<file path="config.mk">
export PLATFORM = ihp-sg13g2
export DESIGN_NAME = qspi_rx_ctrl_flat
export DESIGN_NICKNAME = d
export VERILOG_FILES = /design/src/rtl/qspi_rx_ctrl_if.sv /design/src/rtl/qspi_rx_ctrl.sv /design/src/flat_wrapper.sv
export SDC_FILE = /design/constraint.sdc
export NUM_CORES = 1
export LEC_CHECK = 0
export CAP_MARGIN = 20
export CELL_PAD_IN_SITES_DETAIL_PLACEMENT = 0
export CELL_PAD_IN_SITES_GLOBAL_PLACEMENT = 1
export CORE_MARGIN = 22
export CORE_UTILIZATION = 40
export CTS_CLUSTER_DIAMETER = 40
export DETAILED_ROUTE_END_ITERATION = 10
export DONT_BUFFER_PORTS = 1
export GPL_TIMING_DRIVEN = 0
export PLACE_DENSITY_LB_ADDON = 0.1
export SETUP_SLACK_MARGIN = 0.1
export SYNTH_ARGS = -nofsm -noshare
export SYNTH_HDL_FRONTEND = slang
export SYNTH_SLANG_ARGS = --single-unit
</file>
<file path="constraint.sdc">
create_clock -name clk_i -period 1.4 [get_ports clk_i]
set_input_delay 0.07 -clock clk_i [delete_from_list [all_inputs] [get_ports clk_i]]
set_output_delay 0.07 -clock clk_i [all_outputs]
set_load 0.05 [all_outputs]
</file>
<file path="src/rtl/qspi_rx_ctrl_if.sv">
// Host/pad-side signal bundle of the quad-SPI read sequencer.
// The master side drives the transfer request; the slave side (the sequencer) drives the bus controls.
interface qspi_rx_ctrl_if;
  logic        start_i;
  logic        abort_i;
  logic [7:0]  cmd_i;
  logic [23:0] addr_i;
  logic [3:0]  dummy_i;
  logic [7:0]  nwords_i;
  logic        lsb_first_i;
  logic        busy_o;
  logic        done_o;
  logic        sclk_o;
  logic        cs_no;
  logic [3:0]  qsd_o;
  logic        qsd_oe_o;
  logic        rx_valid_o;
  logic        rx_lsb_o;
  logic        rx_msb_o;
  logic        word_valid_o;
  logic [7:0]  word_cnt_o;
  logic [2:0]  state_dbg;

  // start_i is a level request sampled only while idle; there is no ready signal,
  // busy_o high means any start_i is ignored until the cycle after done_o.
  modport master (
    output start_i, abort_i, cmd_i, addr_i, dummy_i, nwords_i, lsb_first_i,
    input  busy_o, done_o, sclk_o, cs_no, qsd_o, qsd_oe_o, rx_valid_o,
           rx_lsb_o, rx_msb_o, word_valid_o, word_cnt_o, state_dbg
  );
  modport slave (
    input  start_i, abort_i, cmd_i, addr_i, dummy_i, nwords_i, lsb_first_i,
    output busy_o, done_o, sclk_o, cs_no, qsd_o, qsd_oe_o, rx_valid_o,
           rx_lsb_o, rx_msb_o, word_valid_o, word_cnt_o, state_dbg
  );
endinterface

</file>
<file path="src/rtl/qspi_rx_ctrl.sv">
// Quad-SPI read sequencer: command, address, dummy and data phases with SCLK/CS_n generation
// and per-nibble control of the downstream RX shift register.
module qspi_rx_ctrl #(
  parameter int CLK_DIV = 2
) (
  input logic          clk_i,
  input logic          rst_i,
  qspi_rx_ctrl_if.slave bus
);
  localparam int DW = (CLK_DIV > 1) ? $clog2(CLK_DIV) : 1;
  localparam logic [DW-1:0] DIV_TC = DW'(CLK_DIV - 1);

  typedef enum logic [2:0] {
    S_IDLE, S_CMD, S_ADDR, S_DUMMY, S_DATA, S_FINISH, S_DONE
  } state_t;

  state_t      r_state;
  logic [DW-1:0] r_div_cnt;
  logic [2:0]  r_idx;
  logic [3:0]  r_dcnt;
  logic [10:0] r_rise_cnt;
  logic [2:0]  r_nib;
  logic [7:0]  r_cmd;
  logic [23:0] r_addr;
  logic [3:0]  r_dummy;
  logic [7:0]  r_nwords;
  logic        r_lsb_first;
  logic        r_busy, r_done, r_sclk, r_cs_n, r_oe;
  logic [3:0]  r_qsd;
  logic        r_rx_valid, r_rx_lsb, r_rx_msb, r_word_valid;
  logic [7:0]  r_word_cnt;

  logic       w_term, w_rise, w_fall;
  logic [3:0] w_addr_nib;

  assign w_term = (r_div_cnt == DIV_TC);
  assign w_rise = !r_cs_n && w_term && !r_sclk;
  assign w_fall = !r_cs_n && w_term && r_sclk;

  // Address nibble that follows the one currently on the lanes.
  always_comb begin
    w_addr_nib = r_addr[3:0];
    case (r_idx)
      3'd0:    w_addr_nib = r_addr[19:16];
      3'd1:    w_addr_nib = r_addr[15:12];
      3'd2:    w_addr_nib = r_addr[11:8];
      3'd3:    w_addr_nib = r_addr[7:4];
      default: w_addr_nib = r_addr[3:0];
    endcase
  end

  always_ff @(posedge clk_i) begin
    if (rst_i) begin
      r_state      <= S_IDLE;
      r_div_cnt    <= '0;
      r_idx        <= '0;
      r_dcnt       <= '0;
      r_rise_cnt   <= '0;
      r_nib        <= '0;
      r_cmd        <= '0;
      r_addr       <= '0;
      r_dummy      <= '0;
      r_nwords     <= '0;
      r_lsb_first  <= 1'b0;
      r_busy       <= 1'b0;
      r_done       <= 1'b0;
      r_sclk       <= 1'b0;
      r_cs_n       <= 1'b1;
      r_oe         <= 1'b0;
      r_qsd        <= '0;
      r_rx_valid   <= 1'b0;
      r_rx_lsb     <= 1'b0;
      r_rx_msb     <= 1'b0;
      r_word_valid <= 1'b0;
      r_word_cnt   <= '0;
    end else if (bus.abort_i) begin
      r_state      <= S_IDLE;
      r_div_cnt    <= '0;
      r_busy       <= 1'b0;
      r_done       <= 1'b0;
      r_sclk       <= 1'b0;
      r_cs_n       <= 1'b1;
      r_oe         <= 1'b0;
      r_qsd        <= '0;
      r_rx_valid   <= 1'b0;
      r_rx_lsb     <= 1'b0;
      r_rx_msb     <= 1'b0;
      r_word_valid <= 1'b0;
    end else begin
      r_done       <= 1'b0;
      r_rx_valid   <= 1'b0;
      r_word_valid <= 1'b0;

      // Word completion trails the 8th nibble strobe by one cycle, even past the DATA exit.
      if (r_rx_valid) begin
        r_nib <= r_nib + 3'd1;
        if (r_nib == 3'd7) begin
          r_word_valid <= 1'b1;
          r_word_cnt   <= r_word_cnt + 8'd1;
        end
      end

      if (!r_cs_n) begin
        if (w_term) begin
          r_div_cnt <= '0;
          r_sclk    <= !r_sclk;
        end else begin
          r_div_cnt <= r_div_cnt + DW'(1);
        end
      end

      case (r_state)
        S_IDLE: begin
          if (bus.start_i) begin
            r_state     <= S_CMD;
            r_cmd       <= bus.cmd_i;
            r_addr      <= bus.addr_i;
            r_dummy     <= bus.dummy_i;
            r_nwords    <= bus.nwords_i;
            r_lsb_first <= bus.lsb_first_i;
            r_cs_n      <= 1'b0;
            r_busy      <= 1'b1;
            r_oe        <= 1'b1;
            r_qsd       <= bus.cmd_i[7:4];
            r_word_cnt  <= '0;
            r_div_cnt   <= '0;
            r_sclk      <= 1'b0;
            r_idx       <= '0;
          end
        end
        S_CMD: begin
          if (w_fall) begin
            if (r_idx == 3'd1) begin
              r_state <= S_ADDR;
              r_idx   <= '0;
              r_qsd   <= r_addr[23:20];
            end else begin
              r_idx <= r_idx + 3'd1;
              r_qsd <= r_cmd[3:0];
            end
          end
        end
        S_ADDR: begin
          if (w_fall) begin
            if (r_idx == 3'd5) begin
              r_oe  <= 1'b0;
              r_qsd <= '0;
              if (r_dummy != 4'd0) begin
                r_state <= S_DUMMY;
                r_dcnt  <= '0;
              end else if (r_nwords != 8'd0) begin
                r_state    <= S_DATA;
                r_rise_cnt <= '0;
                r_nib      <= '0;
                r_rx_lsb   <= r_lsb_first;
                r_rx_msb   <= !r_lsb_first;
              end else begin
                r_state <= S_FINISH;
                r_cs_n  <= 1'b1;
              end
            end else begin
              r_idx <= r_idx + 3'd1;
              r_qsd <= w_addr_nib;
            end
          end
        end
        S_DUMMY: begin
          if (w_rise) r_dcnt <= r_dcnt + 4'd1;
          if (w_fall && (r_dcnt == r_dummy)) begin
            if (r_nwords != 8'd0) begin
              r_state    <= S_DATA;
              r_rise_cnt <= '0;
              r_nib      <= '0;
              r_rx_lsb   <= r_lsb_first;
              r_rx_msb   <= !r_lsb_first;
            end else begin
              r_state <= S_FINISH;
              r_cs_n  <= 1'b1;
            end
          end
        end
        S_DATA: begin
          if (w_rise) begin
            r_rx_valid <= 1'b1;
            r_rise_cnt <= r_rise_cnt + 11'd1;
          end
          if (w_fall && (r_rise_cnt == {r_nwords, 3'b000})) begin
            r_state  <= S_FINISH;
            r_cs_n   <= 1'b1;
            r_rx_lsb <= 1'b0;
            r_rx_msb <= 1'b0;
          end
        end
        S_FINISH: begin
          r_state <= S_DONE;
          r_done  <= 1'b1;
          r_busy  <= 1'b0;
        end
        default: begin
          r_state <= S_IDLE;
        end
      endcase
    end
  end

  assign bus.busy_o       = r_busy;
  assign bus.done_o       = r_done;
  assign bus.sclk_o       = r_sclk;
  assign bus.cs_no        = r_cs_n;
  assign bus.qsd_o        = r_qsd;
  assign bus.qsd_oe_o     = r_oe;
  assign bus.rx_valid_o   = r_rx_valid;
  assign bus.rx_lsb_o     = r_rx_lsb;
  assign bus.rx_msb_o     = r_rx_msb;
  assign bus.word_valid_o = r_word_valid;
  assign bus.word_cnt_o   = r_word_cnt;
  assign bus.state_dbg    = r_state;
endmodule

</file>
<file path="src/flat_wrapper.sv">
// flat-port wrapper written by rule: the top's interface ports become plain ports
module qspi_rx_ctrl_flat 
#(
  parameter int CLK_DIV = 2
)
  (clk_i, rst_i, bus_start_i, bus_abort_i, bus_cmd_i, bus_addr_i, bus_dummy_i, bus_nwords_i, bus_lsb_first_i, bus_busy_o, bus_done_o, bus_sclk_o, bus_cs_no, bus_qsd_o, bus_qsd_oe_o, bus_rx_valid_o, bus_rx_lsb_o, bus_rx_msb_o, bus_word_valid_o, bus_word_cnt_o, bus_state_dbg);
  qspi_rx_ctrl_if bus_i ();
  input logic clk_i;
  input logic rst_i;
  input wire logic [$bits(bus_i.start_i)-1:0] bus_start_i;
  input wire logic [$bits(bus_i.abort_i)-1:0] bus_abort_i;
  input wire logic [$bits(bus_i.cmd_i)-1:0] bus_cmd_i;
  input wire logic [$bits(bus_i.addr_i)-1:0] bus_addr_i;
  input wire logic [$bits(bus_i.dummy_i)-1:0] bus_dummy_i;
  input wire logic [$bits(bus_i.nwords_i)-1:0] bus_nwords_i;
  input wire logic [$bits(bus_i.lsb_first_i)-1:0] bus_lsb_first_i;
  output wire logic [$bits(bus_i.busy_o)-1:0] bus_busy_o;
  output wire logic [$bits(bus_i.done_o)-1:0] bus_done_o;
  output wire logic [$bits(bus_i.sclk_o)-1:0] bus_sclk_o;
  output wire logic [$bits(bus_i.cs_no)-1:0] bus_cs_no;
  output wire logic [$bits(bus_i.qsd_o)-1:0] bus_qsd_o;
  output wire logic [$bits(bus_i.qsd_oe_o)-1:0] bus_qsd_oe_o;
  output wire logic [$bits(bus_i.rx_valid_o)-1:0] bus_rx_valid_o;
  output wire logic [$bits(bus_i.rx_lsb_o)-1:0] bus_rx_lsb_o;
  output wire logic [$bits(bus_i.rx_msb_o)-1:0] bus_rx_msb_o;
  output wire logic [$bits(bus_i.word_valid_o)-1:0] bus_word_valid_o;
  output wire logic [$bits(bus_i.word_cnt_o)-1:0] bus_word_cnt_o;
  output wire logic [$bits(bus_i.state_dbg)-1:0] bus_state_dbg;
  assign bus_i.start_i = bus_start_i;
  assign bus_i.abort_i = bus_abort_i;
  assign bus_i.cmd_i = bus_cmd_i;
  assign bus_i.addr_i = bus_addr_i;
  assign bus_i.dummy_i = bus_dummy_i;
  assign bus_i.nwords_i = bus_nwords_i;
  assign bus_i.lsb_first_i = bus_lsb_first_i;
  assign bus_busy_o = bus_i.busy_o;
  assign bus_done_o = bus_i.done_o;
  assign bus_sclk_o = bus_i.sclk_o;
  assign bus_cs_no = bus_i.cs_no;
  assign bus_qsd_o = bus_i.qsd_o;
  assign bus_qsd_oe_o = bus_i.qsd_oe_o;
  assign bus_rx_valid_o = bus_i.rx_valid_o;
  assign bus_rx_lsb_o = bus_i.rx_lsb_o;
  assign bus_rx_msb_o = bus_i.rx_msb_o;
  assign bus_word_valid_o = bus_i.word_valid_o;
  assign bus_word_cnt_o = bus_i.word_cnt_o;
  assign bus_state_dbg = bus_i.state_dbg;
  qspi_rx_ctrl #(.CLK_DIV(CLK_DIV)) u_core (.clk_i(clk_i), .rst_i(rst_i), .bus(bus_i));
endmodule
</file>
# == Word-level counts from Yosys, hierarchy flattened ==
# Index checks and enable logic that the tools add are counted.
# word_totals
latchBits,0
out_inout_bits,24
reg_bits,87
mem_bits_ro,0
inputBits,49
wordCells,169
memories,0
ramBits,0
# op_classes
reduce_logical,31
multipliers,0
bitwise_logic,3
order_cmp,0
add_sub_neg,6
muxes,83
eq_ne,24
n_div,0
n_shift,0
# op_table
cell,n
11-bit 2-to-1 mux,6
3-bit 2-to-1 mux,19
4-bit 2-to-1 mux,9
1-bit 2-to-1 mux,33
11-bit case mux with 3 select lines,1
8-bit 2-to-1 mux,4
7-bit AND reduction,3
"2-bit by 1-bit inequality test with 1-bit output, second input constant",9
3-bit case mux with 6 select lines,1
6-bit AND reduction,3
4-bit case mux with 4 select lines,1
"3-bit by 2-bit == test with 1-bit output, second input constant",4
"3-bit == test, second input constant",4
4-bit case mux with 3 select lines,1
"11-bit by 1-bit adder with 11-bit output, second input constant",1
11-bit == test,1
3-bit case mux with 3 select lines,1
"8-bit by 1-bit adder with 8-bit output, second input constant",1
4-bit case mux with 2 select lines,1
4-bit AND reduction,2
4-bit nonzero test,2
8-bit nonzero test,1
"3-bit by 1-bit adder with 3-bit output, second input constant",2
"3-bit by 1-bit == test with 1-bit output, second input constant",2
other kinds (18),35

# == Depth between registers and ports, before layout ==
# Gate-level depths: netlist of the first run.
# logic_depth
depth_word,7
mapped_depth,9
depth_no_buf,5

# == Least setup slack after synthesis of the first run ==
# No wires, ideal clock.
# synth_timing
path_type,register to register
startpoint,reg u_core.r_rx_valid (netlist: u_core.bus.rx_valid_o)
endpoint,reg u_core.r_word_cnt[6] (netlist: u_core.bus.word_cnt_o[6])
t_required_ns,1.276
path_stages_with_launch,8
n_path_buf,2
period_less_slack_ns,1.276
slack_ns,0.124
setup_ns,0.124
arrival_time_ns,1.152
path_cell_list,dfrbpq_1 nand3b_1 buf_4 nor4_2 nand4_1 buf_4 or3_1 a21oi_1
# synth_via
elab_chain_len,3
# synth_lines
item,line_no,source
"start, declared",qspi_rx_ctrl.sv:30,"logic r_rx_valid, r_rx_lsb, r_rx_msb, r_word_valid;"
"start signal, assigned",qspi_rx_ctrl.sv:71,r_rx_valid <= 1'b0;
"start signal, assigned",qspi_rx_ctrl.sv:85,r_rx_valid <= 1'b0;
"start signal, assigned",qspi_rx_ctrl.sv:91,r_rx_valid <= 1'b0;
8-bit 2-to-1 mux *,qspi_rx_ctrl.sv:95,if (r_rx_valid) begin
8-bit 2-to-1 mux,qspi_rx_ctrl.sv:114,if (bus.start_i) begin
8-bit 2-to-1 mux *,qspi_rx_ctrl.sv:112,case (r_state)
"end signal, assigned",qspi_rx_ctrl.sv:99,r_word_cnt <= r_word_cnt + 8'd1;
"end, declared",qspi_rx_ctrl.sv:31,logic [7:0] r_word_cnt;
# Every way passes the cells marked *; elsewhere a longest branch is shown, timed or not.
# A chain may end at the register's enable or synchronous reset.

# == Final worst setup path of the first run ==
# layout_timing
startpoint,reg u_core.r_state[0] (netlist: u_core.bus.state_dbg[0])
endpoint,reg u_core.r_rx_valid (netlist: u_core.bus.rx_valid_o)
# layout_via
elab_chain_len,3
# layout_lines
item,line_no,source
"start, declared",qspi_rx_ctrl.sv:17,state_t r_state;
"start signal, assigned",qspi_rx_ctrl.sv:54,r_state <= S_IDLE;
"start signal, assigned",qspi_rx_ctrl.sv:77,r_state <= S_IDLE;
"start signal, assigned",qspi_rx_ctrl.sv:115,r_state <= S_CMD;
3-bit == test,qspi_rx_ctrl.sv:112,
1-bit NOT (no source line),--,
3-bit OR reduction (no source line),--,
"end signal, assigned",qspi_rx_ctrl.sv:85,
"end signal, assigned",qspi_rx_ctrl.sv:91,
"end signal, assigned",qspi_rx_ctrl.sv:184,r_rx_valid <= 1'b1;
# Every way passes these cells.

==> results of run 1 <==
==> state kept, by name, summed over array words and instances, names as in the netlist, 3 cells and up <==
register and flops:
u_core.r_cmd 4, u_core.bus.state_dbg 3, u_core.r_rise_cnt 11, u_core.r_dcnt 4, u_core.r_idx 3, u_core.r_nib 3, u_core.r_dummy 4, u_core.bus.qsd_o 4
u_core.bus.word_cnt_o 8, u_core.r_nwords 8, u_core.r_addr 24
==> through the flow <==
stage,setup TNS (ps),instances
floorplan,0,627
global placement,-3360,627
detailed placement,-21020,655
CTS,-12.88,785
global route,-11710,815
finish,-7025,815
==> cell usage in the layout, fill, tap and decap left out, types with 3 or more instances in the layout <==
cell and n:
mux2_1 4, tiehi 87, nor4_1 4, nand2b_1 13
nor2b_1 7, mux4_1 4, nand3_1 12, buf_4 13
nand3b_1 6, buf_8 33, buf_2 16, a21o_1 5
buf_16 37, dfrbpq_1 79, nand4_1 7, a21oi_2 42
nand2_2 70, and2_1 7, nand2b_2 3, a22oi_1 7
or3_1 5, nor2_1 12, or4_1 4, xor2_1 14
nor3_2 17, nor2_2 15, nor4_2 8, nor3_1 12
a21oi_1 26, nand2_1 27, buf_1 80, o21ai_1 26
dfrbpq_2 8, inv_1 28, a221oi_1 12, nor2b_2 3
or2_1 3, xnor2_1 8, dlygate4sd3_1 45
==> worst max path at each step <==
stage	slack [ps]	from	to	cells past startpoint
CTS	-8	u_core.bus.state_dbg[1]$_SDFFE_PP0P_	u_core.bus.rx_valid_o$_SDFF_PP0_	15
detailed placement	-410	u_core.bus.state_dbg[1]$_SDFFE_PP0P_	u_core.r_rise_cnt[8]$_SDFFE_PP0P_	9
global placement	-130	u_core.bus.sclk_o$_SDFF_PP0_	u_core.bus.rx_lsb_o$_SDFFE_PP0P_	6
floorplan	120	u_core.bus.rx_valid_o$_SDFF_PP0_	u_core.bus.word_cnt_o[6]$_SDFFE_PP0N_	7
finish	-210	u_core.bus.state_dbg[0]$_SDFFE_PP0P_	u_core.bus.rx_valid_o$_SDFF_PP0_	15
global route	-270	u_core.bus.state_dbg[0]$_SDFFE_PP0P_	u_core.bus.rx_valid_o$_SDFF_PP0_	15
==> kinds of logic (layout without fill, tap and decap cells) <==
| kind of cell | after synthesis | in the layout |
|---|---|---|
| AND/OR/NAND/NOR | 239 | 239 |
| buffers and inverters | 66 | 254 |
| flip-flops | 87 | 87 |
| other | 1 | 87 |
| multiplexers | 8 | 8 |
| XOR/XNOR | 22 | 22 |
| AO/OA/AOI/OAI | 118 | 118 |
==> per-layer routing <==
layer	track usage (%)	up-vias	part of all wire [%]
Metal1	-	2401	-
Metal2	18.68	2122	52
Metal3	13.15	81	46
Metal4	0	0	2.9
Metal5	0	-	0
==> repair_timing <==
action | 4_1_cts | 5_1_grt
hold endpoints to repair | 45 | 0
endpoints found under the setup margin | 81 | 80
setup buffers | 59 | 30
pin swaps | 97 | 39
gates resized for setup | 199 | 77
hold buffers | 45 | 0
==> critical path, stage by stage, from the launching register on <==
cell and delay, ps:
dfrbpq_2 260, buf_8 110, buf_8 70, nor2_2 90, nand4_1 190, buf_1 120
buf_1 70, buf_1 60, buf_2 70, buf_1 60, buf_1 70, buf_2 80
buf_1 60, buf_1 60, buf_1 70, nor2_2 40
==> cell usage after synthesis, types with 9 or more instances <==
master | instances | area share [%]
xor2_1 | 14 | 2.3
a21oi_1 | 67 | 6.9
buf_4 | 10 | 1.7
nor3_1 | 27 | 2.8
dfrbpq_1 | 87 | 49
buf_1 | 16 | 1.3
a221oi_1 | 12 | 2.0
inv_1 | 20 | 1.2
nor2_1 | 22 | 1.8
nand3_1 | 12 | 1.2
nand2_1 | 97 | 8.0
o21ai_1 | 26 | 2.7
buf_2 | 13 | 1.3
nor2b_1 | 9 | 0.93
nand2b_1 | 15 | 1.5
==> power by group <==
group	switching, W	internal (W)
sequential	0.0000580	0.00345
combinational	0.000275	0.000346
clock	0.000818	0.00173
total	0.00115	0.00552
==> layout make-up <==
class / count / share of cell area, %
Buffer: 45 / 6.255
Timing Repair Buffer: 162 / 18.21
Tie cell: 87 / 4.602
Sequential cell: 87 / 31.17
Multi-Input combinational cell: 387 / 33.09
Clock buffer: 17 / 5.462
Clock inverter: 9 / 0.3570
Inverter: 21 / 0.8596
==> results.sh, run 1 <==
export IMPL_fmax_ghz=0.6215
export IMPL_synthXorXnorAreaFrac_pct=3.636
export IMPL_synth_flop_cell="dfrbpq_1"
export IMPL_ctsLongestPathBuffers=2
export IMPL_power_density_nw_per_um2=486.5
export IMPL_finalNetCount=857
export IMPL_leakage_nw=629.0
export IMPL_cts_tree="built"
export IMPL_grt_overflow_total=0
export IMPL_grt_pass1_wl_um=32140
export IMPL_route_metal4_wl_um=629
export IMPL_numCtsBuffers=17
export IMPL_drt_metal2_wl_um=11170
export IMPL_muxShareOfSynthArea_pct=2.562
export IMPL_core_um2=21790
export IMPL_hold_end="u_core.bus.busy_o$_SDFFE_PP0P_"
export IMPL_io_buffers=0
export IMPL_final_antenna_net_count=0
export IMPL_layout_drive_gt1_share_pct=32.88
export IMPL_dpl_hpwl_um=15110
export IMPL_slew_limit_headroom_pct=84.79
export IMPL_critPathKind="reg2reg"
export IMPL_yosysUniqueCellTypes=39
export IMPL_min_path_cells=4
export IMPL_start_util_pct=40.29
export IMPL_clkTransAtPathRegs_ps=30
export IMPL_dr_total_vias=4604
export IMPL_n_tap_cell=0
export IMPL_n_antenna_cell=0
export IMPL_timing_rr_start="u_core.bus.state_dbg[0]$_SDFFE_PP0P_"
export IMPL_slew_viol_final=0
export IMPL_crit_arrival_ps=1790
export IMPL_post_route_period_util_pct=114.9
export IMPL_drv_cap=0
export IMPL_dieArea_um2=36930
export IMPL_hold_viol=0
export IMPL_seqCellArea_um2=4277
export IMPL_setup_worst_path_end_class="register"
export IMPL_cts_root_buffer="buf_8"
export IMPL_worst_hold_path_type="in2reg"
export IMPL_post_drt_wl_per_cell_um=26.60
export IMPL_setup_ws_ps=-208.9
export IMPL_die_w_um=192.2
export IMPL_htree_levels=4
export IMPL_vias_per_cell=5.649
export IMPL_drt_total_wl_um=21680
export IMPL_violations="max-fanout violations, negative setup slack"
export IMPL_final_util_pct=62.95
export IMPL_clock_sink_count=87
export IMPL_netlist_area_um2=8782
export IMPL_synth_seq_cells=87
export IMPL_synth_warning_count=1
export IMPL_grt_util_all_layers_pct=7.807
export IMPL_drt_iter0_drc=253
export IMPL_postPlaceCellArea_um2=9609
export IMPL_antenna_found_initial=0
export IMPL_startpoint_type="register"
export IMPL_grt_max_degree=17
export IMPL_hold_start="bus_start_i"
export IMPL_gp_congestion=0.5130
export IMPL_first_pass_iters=4
export IMPL_period_minus_slack_ps=1609
export IMPL_worstMarginPinSlew_ps=381.5
export IMPL_fin_hold_ws_ps=18.28
export IMPL_synthSimpleGateAreaFrac_pct=24.34
export IMPL_power_w=0.006675
export IMPL_drv_fanout=1
export IMPL_syn_mean_instance_area_um2=16.23
export IMPL_rows=39
export IMPL_die_y_um=192.2
export IMPL_critPathMaxFanout=4
export IMPL_skew_ps=4.408
export IMPL_syn_to_final_growth_pct=56.24
export IMPL_grt_pass1_vias=4757
export IMPL_synth_compound_area_share_pct=13.34
export IMPL_setup_viol=76
export IMPL_yosysSeqAreaShare_pct=48.53
export IMPL_multiInputGateArea_um2=4540
export IMPL_drc=0
export IMPL_metal3_length_um=9877
export IMPL_place_ws_ps=-414.6
export IMPL_rr_worst_depth=15
export IMPL_rsz0062_at_grt="yes"
export IMPL_final_area_um2=13720
export IMPL_clock_latency_ps=300
export IMPL_outcome="finished, violations left"
export IMPL_fillers=1073
export IMPL_synthCells=541
export IMPL_pin_count=73
export IMPL_r2r_slack_ps=-210
export IMPL_cp_data_required_time_ps=1580
export IMPL_synth_comb_area_leader="simple AND/OR/NAND/NOR gates"
export IMPL_reg2reg_to="u_core.bus.rx_valid_o$_SDFF_PP0_"
export IMPL_ir_drop_mv=5.301
No activity file was read; power rests on OpenSTA's default activity.
==> run 2, diff against run 1 <==
--- a/config.mk
+++ b/config.mk
@@ -5,7 +5,6 @@
 export SDC_FILE = /design/constraint.sdc
 export NUM_CORES = 1
 export LEC_CHECK = 0
-export CAP_MARGIN = 20
 export CELL_PAD_IN_SITES_DETAIL_PLACEMENT = 0
 export CELL_PAD_IN_SITES_GLOBAL_PLACEMENT = 1
 export CORE_MARGIN = 22
==> constraint.sdc (replaced) <==
create_clock -name clk_i -period 1.4 [get_ports clk_i]
set_input_delay 0.07 -clock clk_i [delete_from_list [all_inputs] [get_ports clk_i]]
set_output_delay 0.07 -clock clk_i [all_outputs]
set_load 0.005 [all_outputs]
==> results.sh, run 2 (synthesis gave the netlist of run 1 again) <==
export IMPL_outcome="finished, violations left"
export IMPL_violations="max-fanout violations, negative setup slack"
export IMPL_drc=0
export IMPL_rows=39
export IMPL_critPathKind="reg2reg"
export IMPL_final_area_um2=13230
export IMPL_hold_start="bus_abort_i"
export IMPL_crit_arrival_ps=1660
export IMPL_final_common_cell="tiehi"
export IMPL_critPathMaxFanout=4
export IMPL_clkTransAtPathRegs_ps=30
export IMPL_skew_ps=2.742
export IMPL_postPlaceCellArea_um2=9609
export IMPL_drt_iter0_drc=215
export IMPL_htree_levels=4
export IMPL_r2r_slack_ps=-80
export IMPL_cpLargestDelayFamily="buffers and inverters"
export IMPL_grt_util_all_layers_pct=7.582
export IMPL_cts_tree="built"
export IMPL_layout_drive_gt1_share_pct=26.44
export IMPL_worst_hold_path_type="in2reg"
export IMPL_rr_worst_depth=13
export IMPL_clock_sink_count=87
export IMPL_regMostFlops="u_core.r_addr"
export IMPL_grt_pass1_vias=4661
export IMPL_hold_end="u_core.bus.word_valid_o$_SDFF_PP0_"
export IMPL_crit_top_cell="buf_1"
export IMPL_setup_worst_path_end_class="register"
export IMPL_drv_fanout=1
export IMPL_slew_limit_headroom_pct=85.58
export IMPL_reg2reg_to="u_core.bus.rx_valid_o$_SDFF_PP0_"
export IMPL_grt_overflow_total=0
export IMPL_worstMarginPinSlew_ps=361.5
export IMPL_clock_latency_ps=300
export IMPL_drt_total_wl_um=21670
export IMPL_largest_reg_flops=24
export IMPL_n_tap_cell=0
export IMPL_syn_to_final_growth_pct=50.70
export IMPL_setup_viol=16
export IMPL_drv_cap=0
export IMPL_ir_drop_mv=19.54
export IMPL_cp_num_buf_inv=10
export IMPL_vias_per_cell=5.766
export IMPL_fillers=1121
export IMPL_min_path_cells=4
export IMPL_cts_root_buffer="buf_8"
export IMPL_die_y_um=192.2
export IMPL_start_util_pct=40.29
export IMPL_slowest_stage="dfrbpq_1"
export IMPL_crit_chain="nor2b_1 > nand4_1 > buf_1 > buf_1 > buf_1 > buf_1 > buf_2 > buf_2 > buf_1 > buf_1 > buf_1 > buf_2 > nor2_2"
export IMPL_post_drt_wl_per_cell_um=27.16
export IMPL_rsz0062_at_grt="yes"
export IMPL_grt_pass1_wl_um=31130
export IMPL_numCtsBuffers=17
export IMPL_setup_ws_ps=-77.01
export IMPL_pin_count=73
export IMPL_power_density_nw_per_um2=499.6
export IMPL_die_w_um=192.2
export IMPL_final_util_pct=60.72
export IMPL_dr_total_vias=4601
export IMPL_finalNetCount=840
export IMPL_first_pass_iters=4
export IMPL_cp_data_required_time_ps=1580
export IMPL_period_minus_slack_ps=1477
export IMPL_startpoint_type="register"
export IMPL_largestRegisters="u_core.r_addr (24), u_core.r_rise_cnt (11)"
export IMPL_hold_viol=0
export IMPL_fin_hold_ws_ps=75.41
export IMPL_final_cell_mix="tiehi (87), dfrbpq_1 (81), buf_1 (76)"
export IMPL_grt_max_degree=17
export IMPL_slew_viol_final=0
export IMPL_post_route_period_util_pct=105.5
export IMPL_gp_congestion=0.5130
export IMPL_core_um2=21790
export IMPL_cp_slowest_stage_delay_ps=210
export IMPL_io_buffers=0
export IMPL_dpl_hpwl_um=15110
export IMPL_dieArea_um2=36930
export IMPL_ctsLongestPathBuffers=2
export IMPL_final_antenna_net_count=0
export IMPL_fmax_ghz=0.6770
export IMPL_timing_rr_start="u_core.r_div_cnt$_SDFF_PP0_"
export IMPL_leakage_nw=643.3
export IMPL_antenna_found_initial=0
export IMPL_n_antenna_cell=0
## run 2: cell count changes in the layout (fill, tap and decap cells not counted), moves of 2 or more
cell      change
nor3_2        -5
buf_1         -4
a21oi_2      -11
buf_8        -13
nor2_2        -7
nand2_1      +17
dfrbpq_2      -2
a21oi_1      +11
nand2_2      -17
dfrbpq_1      +2
nor2_1        +7
nor3_1        +5
## run 2: power breakdown
group	internal, W	switching (W)
Sequential	0.00345	0.0000377
Clock	0.00173	0.000810
Combinational	0.000326	0.000261
## run 2: area by class of cell
type,instances,area [µm²],share of cell area (%)
inverter,21,116.1,0.8774
buffer,45,849.1,6.416
tie,87,631.4,4.771
clock inverter,9,48.99,0.3702
timing repair buffer,145,2208,16.68
sequential,87,4273,32.29
clock buffer,17,749.3,5.662
multi-input combinational,387,4358,32.93
## run 2: tightest hold or removal path: stages
cell      delay, ps
nand3b_1         60
buf_4           100
nor3_1           50
nor2b_1          70
## run 2: metrics by stage
| stage | cells | total power [W] | setup slack [ps] | TNS, ps |
|---|---|---|---|---|
| global route | 798 | 0.006817 | -133.3 | -2402 |
| CTS | 765 | 0.006473 | 73.38 | 0 |
| detailed placement | 655 | 0.003787 | -274.7 | -10200 |
| global placement | 627 | 0.003768 | 14.60 | 0 |
| floorplan | 627 | 0.003691 | 263.1 | 0 |
| finish | 798 | 0.006612 | -77.01 | -404.9 |
## run 2: repair_timing
| item | 4_1_cts | 5_1_grt |
|---|---|---|
| hold buffers | 45 | 0 |
| endpoints found under the hold margin | 45 | 0 |
| endpoints found under the setup margin | 78 | 66 |
| resized for setup | 58 | 153 |
| setup buffers | 39 | 33 |
| pin swaps | 20 | 76 |
## run 2: routing by layer
metal	GRT usage (%)	wire length (µm)	share of wire (%)
Metal5	0	24	0.11
Metal2	18.05	11420	53
Metal3	12.79	9643	44
Metal4	0.07348	586	2.7
## run 2: how the worst max path moves through the flow
stage / end / slack [ps] / start / cells after the start
after floorplan: u_core.r_dcnt[2]$_SDFFE_PP0P_ / 260 / u_core.r_idx[1]$_SDFFE_PP0P_ / 6
after global placement: u_core.r_rise_cnt[8]$_SDFFE_PP0P_ / 10 / u_core.r_nwords[2]$_SDFFE_PP0P_ / 6
after detailed placement: u_core.r_rise_cnt[7]$_SDFFE_PP0P_ / -270 / u_core.r_idx[1]$_SDFFE_PP0P_ / 10
after CTS: u_core.r_dcnt[3]$_SDFFE_PP0P_ / 70 / u_core.bus.state_dbg[1]$_SDFFE_PP0P_ / 8
after global routing: u_core.bus.rx_valid_o$_SDFF_PP0_ / -130 / u_core.bus.state_dbg[1]$_SDFFE_PP0P_ / 15
final: u_core.bus.rx_valid_o$_SDFF_PP0_ / -80 / u_core.r_div_cnt$_SDFF_PP0_ / 13
==> run 3, diff against run 2 <==
--- a/config.mk
+++ b/config.mk
@@ -8,7 +8,7 @@
 export CELL_PAD_IN_SITES_DETAIL_PLACEMENT = 0
 export CELL_PAD_IN_SITES_GLOBAL_PLACEMENT = 1
 export CORE_MARGIN = 22
-export CORE_UTILIZATION = 40
+export CORE_UTILIZATION = 45
 export CTS_CLUSTER_DIAMETER = 40
 export DETAILED_ROUTE_END_ITERATION = 10
 export DONT_BUFFER_PORTS = 1
==> results.sh, run 3 (synthesis gave the netlist of run 1 again) <==
export IMPL_dieArea_um2=33740
export IMPL_ctsLongestPathBuffers=2
export IMPL_ir_drop_mv=5.765
export IMPL_post_route_period_util_pct=104.4
export IMPL_dr_total_vias=4572
export IMPL_grt_pass1_vias=4601
export IMPL_r2r_slack_ps=-60
export IMPL_setup_ws_ps=-62.04
export IMPL_worstMarginPinSlew_ps=274.4
export IMPL_vias_per_cell=5.737
export IMPL_setup_worst_path_end_class="register"
export IMPL_p_sw_w=0.001044
export IMPL_n_tap_cell=0
export IMPL_worst_hold_path_type="in2reg"
export IMPL_critPathMaxFanout=4
export IMPL_violations="max-fanout violations, negative setup slack"
export IMPL_pwr_share_seq_pct=54.0
export IMPL_cts_root_buffer="buf_8"
export IMPL_n_antenna_cell=0
export IMPL_p_int_w=0.005401
export IMPL_crit_arrival_ps=1620
export IMPL_drv_cap=0
export IMPL_rows=36
export IMPL_outcome="finished, violations left"
export IMPL_timing_rr_start="u_core.bus.state_dbg[1]$_SDFFE_PP0P_"
export IMPL_finalSetupTns_ps=-75.01
export IMPL_largest_reg_flops=24
export IMPL_die_y_um=183.7
export IMPL_syn_to_final_growth_pct=41.20
export IMPL_final_cell_mix="nand2_1 (94), tiehi (87), dfrbpq_1 (81)"
export IMPL_metal3_length_um=9680
export IMPL_die_w_um=183.7
export IMPL_grt_overflow_total=0
export IMPL_cp_data_required_time_ps=1560
export IMPL_clkTransAtPathRegs_ps=30
export IMPL_reg2reg_to="u_core.bus.rx_valid_o$_SDFF_PP0_"
export IMPL_grt_pass1_wl_um=32000
export IMPL_drt_total_wl_um=21220
export IMPL_hold_end="u_core.bus.busy_o$_SDFFE_PP0P_"
export IMPL_start_util_pct=46.36
export IMPL_htree_levels=4
export IMPL_pin_count=73
export IMPL_finalNetCount=839
export IMPL_final_antenna_net_count=0
export IMPL_grt_max_degree=17
export IMPL_clock_latency_ps=300
export IMPL_slew_limit_headroom_pct=89.06
export IMPL_leakage_nw=502.2
export IMPL_gp_congestion=0.5136
export IMPL_p_comb_share_pct=6.9
export IMPL_route_metal4_wl_um=1140
export IMPL_switching_share_pct=16.20
export IMPL_regMostFlops="u_core.r_addr"
export IMPL_antenna_found_initial=0
export IMPL_post_drt_wl_per_cell_um=26.62
export IMPL_final_common_cell="nand2_1"
export IMPL_drt_metal2_wl_um=10400
export IMPL_slew_viol_final=0
export IMPL_drc=0
export IMPL_p_clk_share_pct=39.1
export IMPL_first_pass_iters=4
export IMPL_critPathKind="reg2reg"
export IMPL_hold_start="bus_start_i"
export IMPL_io_buffers=0
export IMPL_period_minus_slack_ps=1462
export IMPL_layout_drive_gt1_share_pct=16.31
export IMPL_rsz0062_at_grt="yes"
export IMPL_drt_iter0_drc=184
export IMPL_rr_worst_depth=15
export IMPL_largestRegisters="u_core.r_addr (24), u_core.r_rise_cnt (11)"
export IMPL_skew_ps=12.76
export IMPL_startpoint_type="register"
export IMPL_place_ws_ps=-280.6
export IMPL_power_density_nw_per_um2=519.8
export IMPL_grt_util_all_layers_pct=8.433
export IMPL_core_um2=18940
export IMPL_dpl_hpwl_um=15040
export IMPL_clock_sink_count=87
export IMPL_cts_tree="built"
export IMPL_numCtsBuffers=17
export IMPL_drv_fanout=1
export IMPL_setup_viol=2
export IMPL_fmax_ghz=0.6840
export IMPL_fin_hold_ws_ps=46.09
export IMPL_min_path_cells=4
export IMPL_hold_viol=0
==> run 3: changes by cell type in the layout (fill, tap and decap cells not counted), moves of 3 or more <==
cell,delta
nand2_1,+50
nand2_2,-50
a21oi_1,+26
a21oi_2,-26
buf_16,-16
buf_2,+4
buf_8,+4
buf_1,+3
buf_4,+3
==> run 3: layout make-up <==
cell class / instances / area [µm²]
buffer: 45 / 618.7
clock buffer: 17 / 749.3
clock inverter: 9 / 48.99
fill: 931 / 6543
inverter: 21 / 116.1
multi-input combinational: 387 / 4037
sequential: 87 / 4273
tie: 87 / 631.4
timing repair buffer: 144 / 1925
==> run 3: timing repair <==
action | in CTS | in global routing
resized for setup | 69 | 39
hold buffers | 46 | 0
endpoints found under the hold margin | 46 | 0
setup buffers | 46 | 24
pin swaps | 24 | 45
gates cloned | 0 | 0
setup endpoints to repair | 78 | 73
==> run 3: power by group through the flow <==
stage	registers (W)	logic [W]	clock network, W
after detailed placement	0.00351	0.000274	0
after floorplan	0.00350	0.000196	0
after global placement	0.00351	0.000255	0
after global routing	0.00349	0.000483	0.00266
final	0.00348	0.000442	0.00252
after CTS	0.00348	0.000397	0.00257
==> run 3: stage by stage <==
step | utilization, % | cell area, µm² | power, W | instances
global placement | 49.66 | 9406 | 0.003762 | 627
detailed placement | 50.73 | 9609 | 0.003783 | 655
finish | 65.46 | 12400 | 0.006446 | 797
floorplan | - | 9406 | 0.003691 | 627
global route | 65.46 | 12400 | 0.006629 | 797
CTS | 62.89 | 11910 | 0.006449 | 773
==> run 3: routing by layer <==
metal	share of wire (%)	global-route usage, %	vias up
Metal2	49	20.21	2042
Metal4	5.4	0.3614	0
Metal5	0	0	-
Metal1	-	-	2354
Metal3	46	13.91	176
==> run 3: how the worst max path moves through the flow <==
| stage | endpoint | depth (start not counted) | start |
|---|---|---|---|
| floorplan | u_core.r_dcnt[2]$_SDFFE_PP0P_ | 6 | u_core.r_idx[1]$_SDFFE_PP0P_ |
| global placement | u_core.r_rise_cnt[8]$_SDFFE_PP0P_ | 6 | u_core.r_nwords[2]$_SDFFE_PP0P_ |
| detailed placement | u_core.r_rise_cnt[6]$_SDFFE_PP0P_ | 10 | u_core.r_idx[1]$_SDFFE_PP0P_ |
| CTS | u_core.bus.rx_valid_o$_SDFF_PP0_ | 15 | u_core.bus.state_dbg[1]$_SDFFE_PP0P_ |
| global route | u_core.bus.rx_valid_o$_SDFF_PP0_ | 15 | u_core.bus.state_dbg[1]$_SDFFE_PP0P_ |
| finish | u_core.bus.rx_valid_o$_SDFF_PP0_ | 15 | u_core.bus.state_dbg[1]$_SDFFE_PP0P_ |
==> run 3: critical path: stages (launching register included) <==
cell and delay (ps):
dfrbpq_2 190, buf_8 80, buf_16 70, nor2_2 70, nand4_1 170, buf_1 110, buf_1 70, buf_1 60
buf_1 60, buf_1 70, buf_1 60, buf_1 60, buf_1 60, buf_1 70, buf_1 70, nor2_1 60
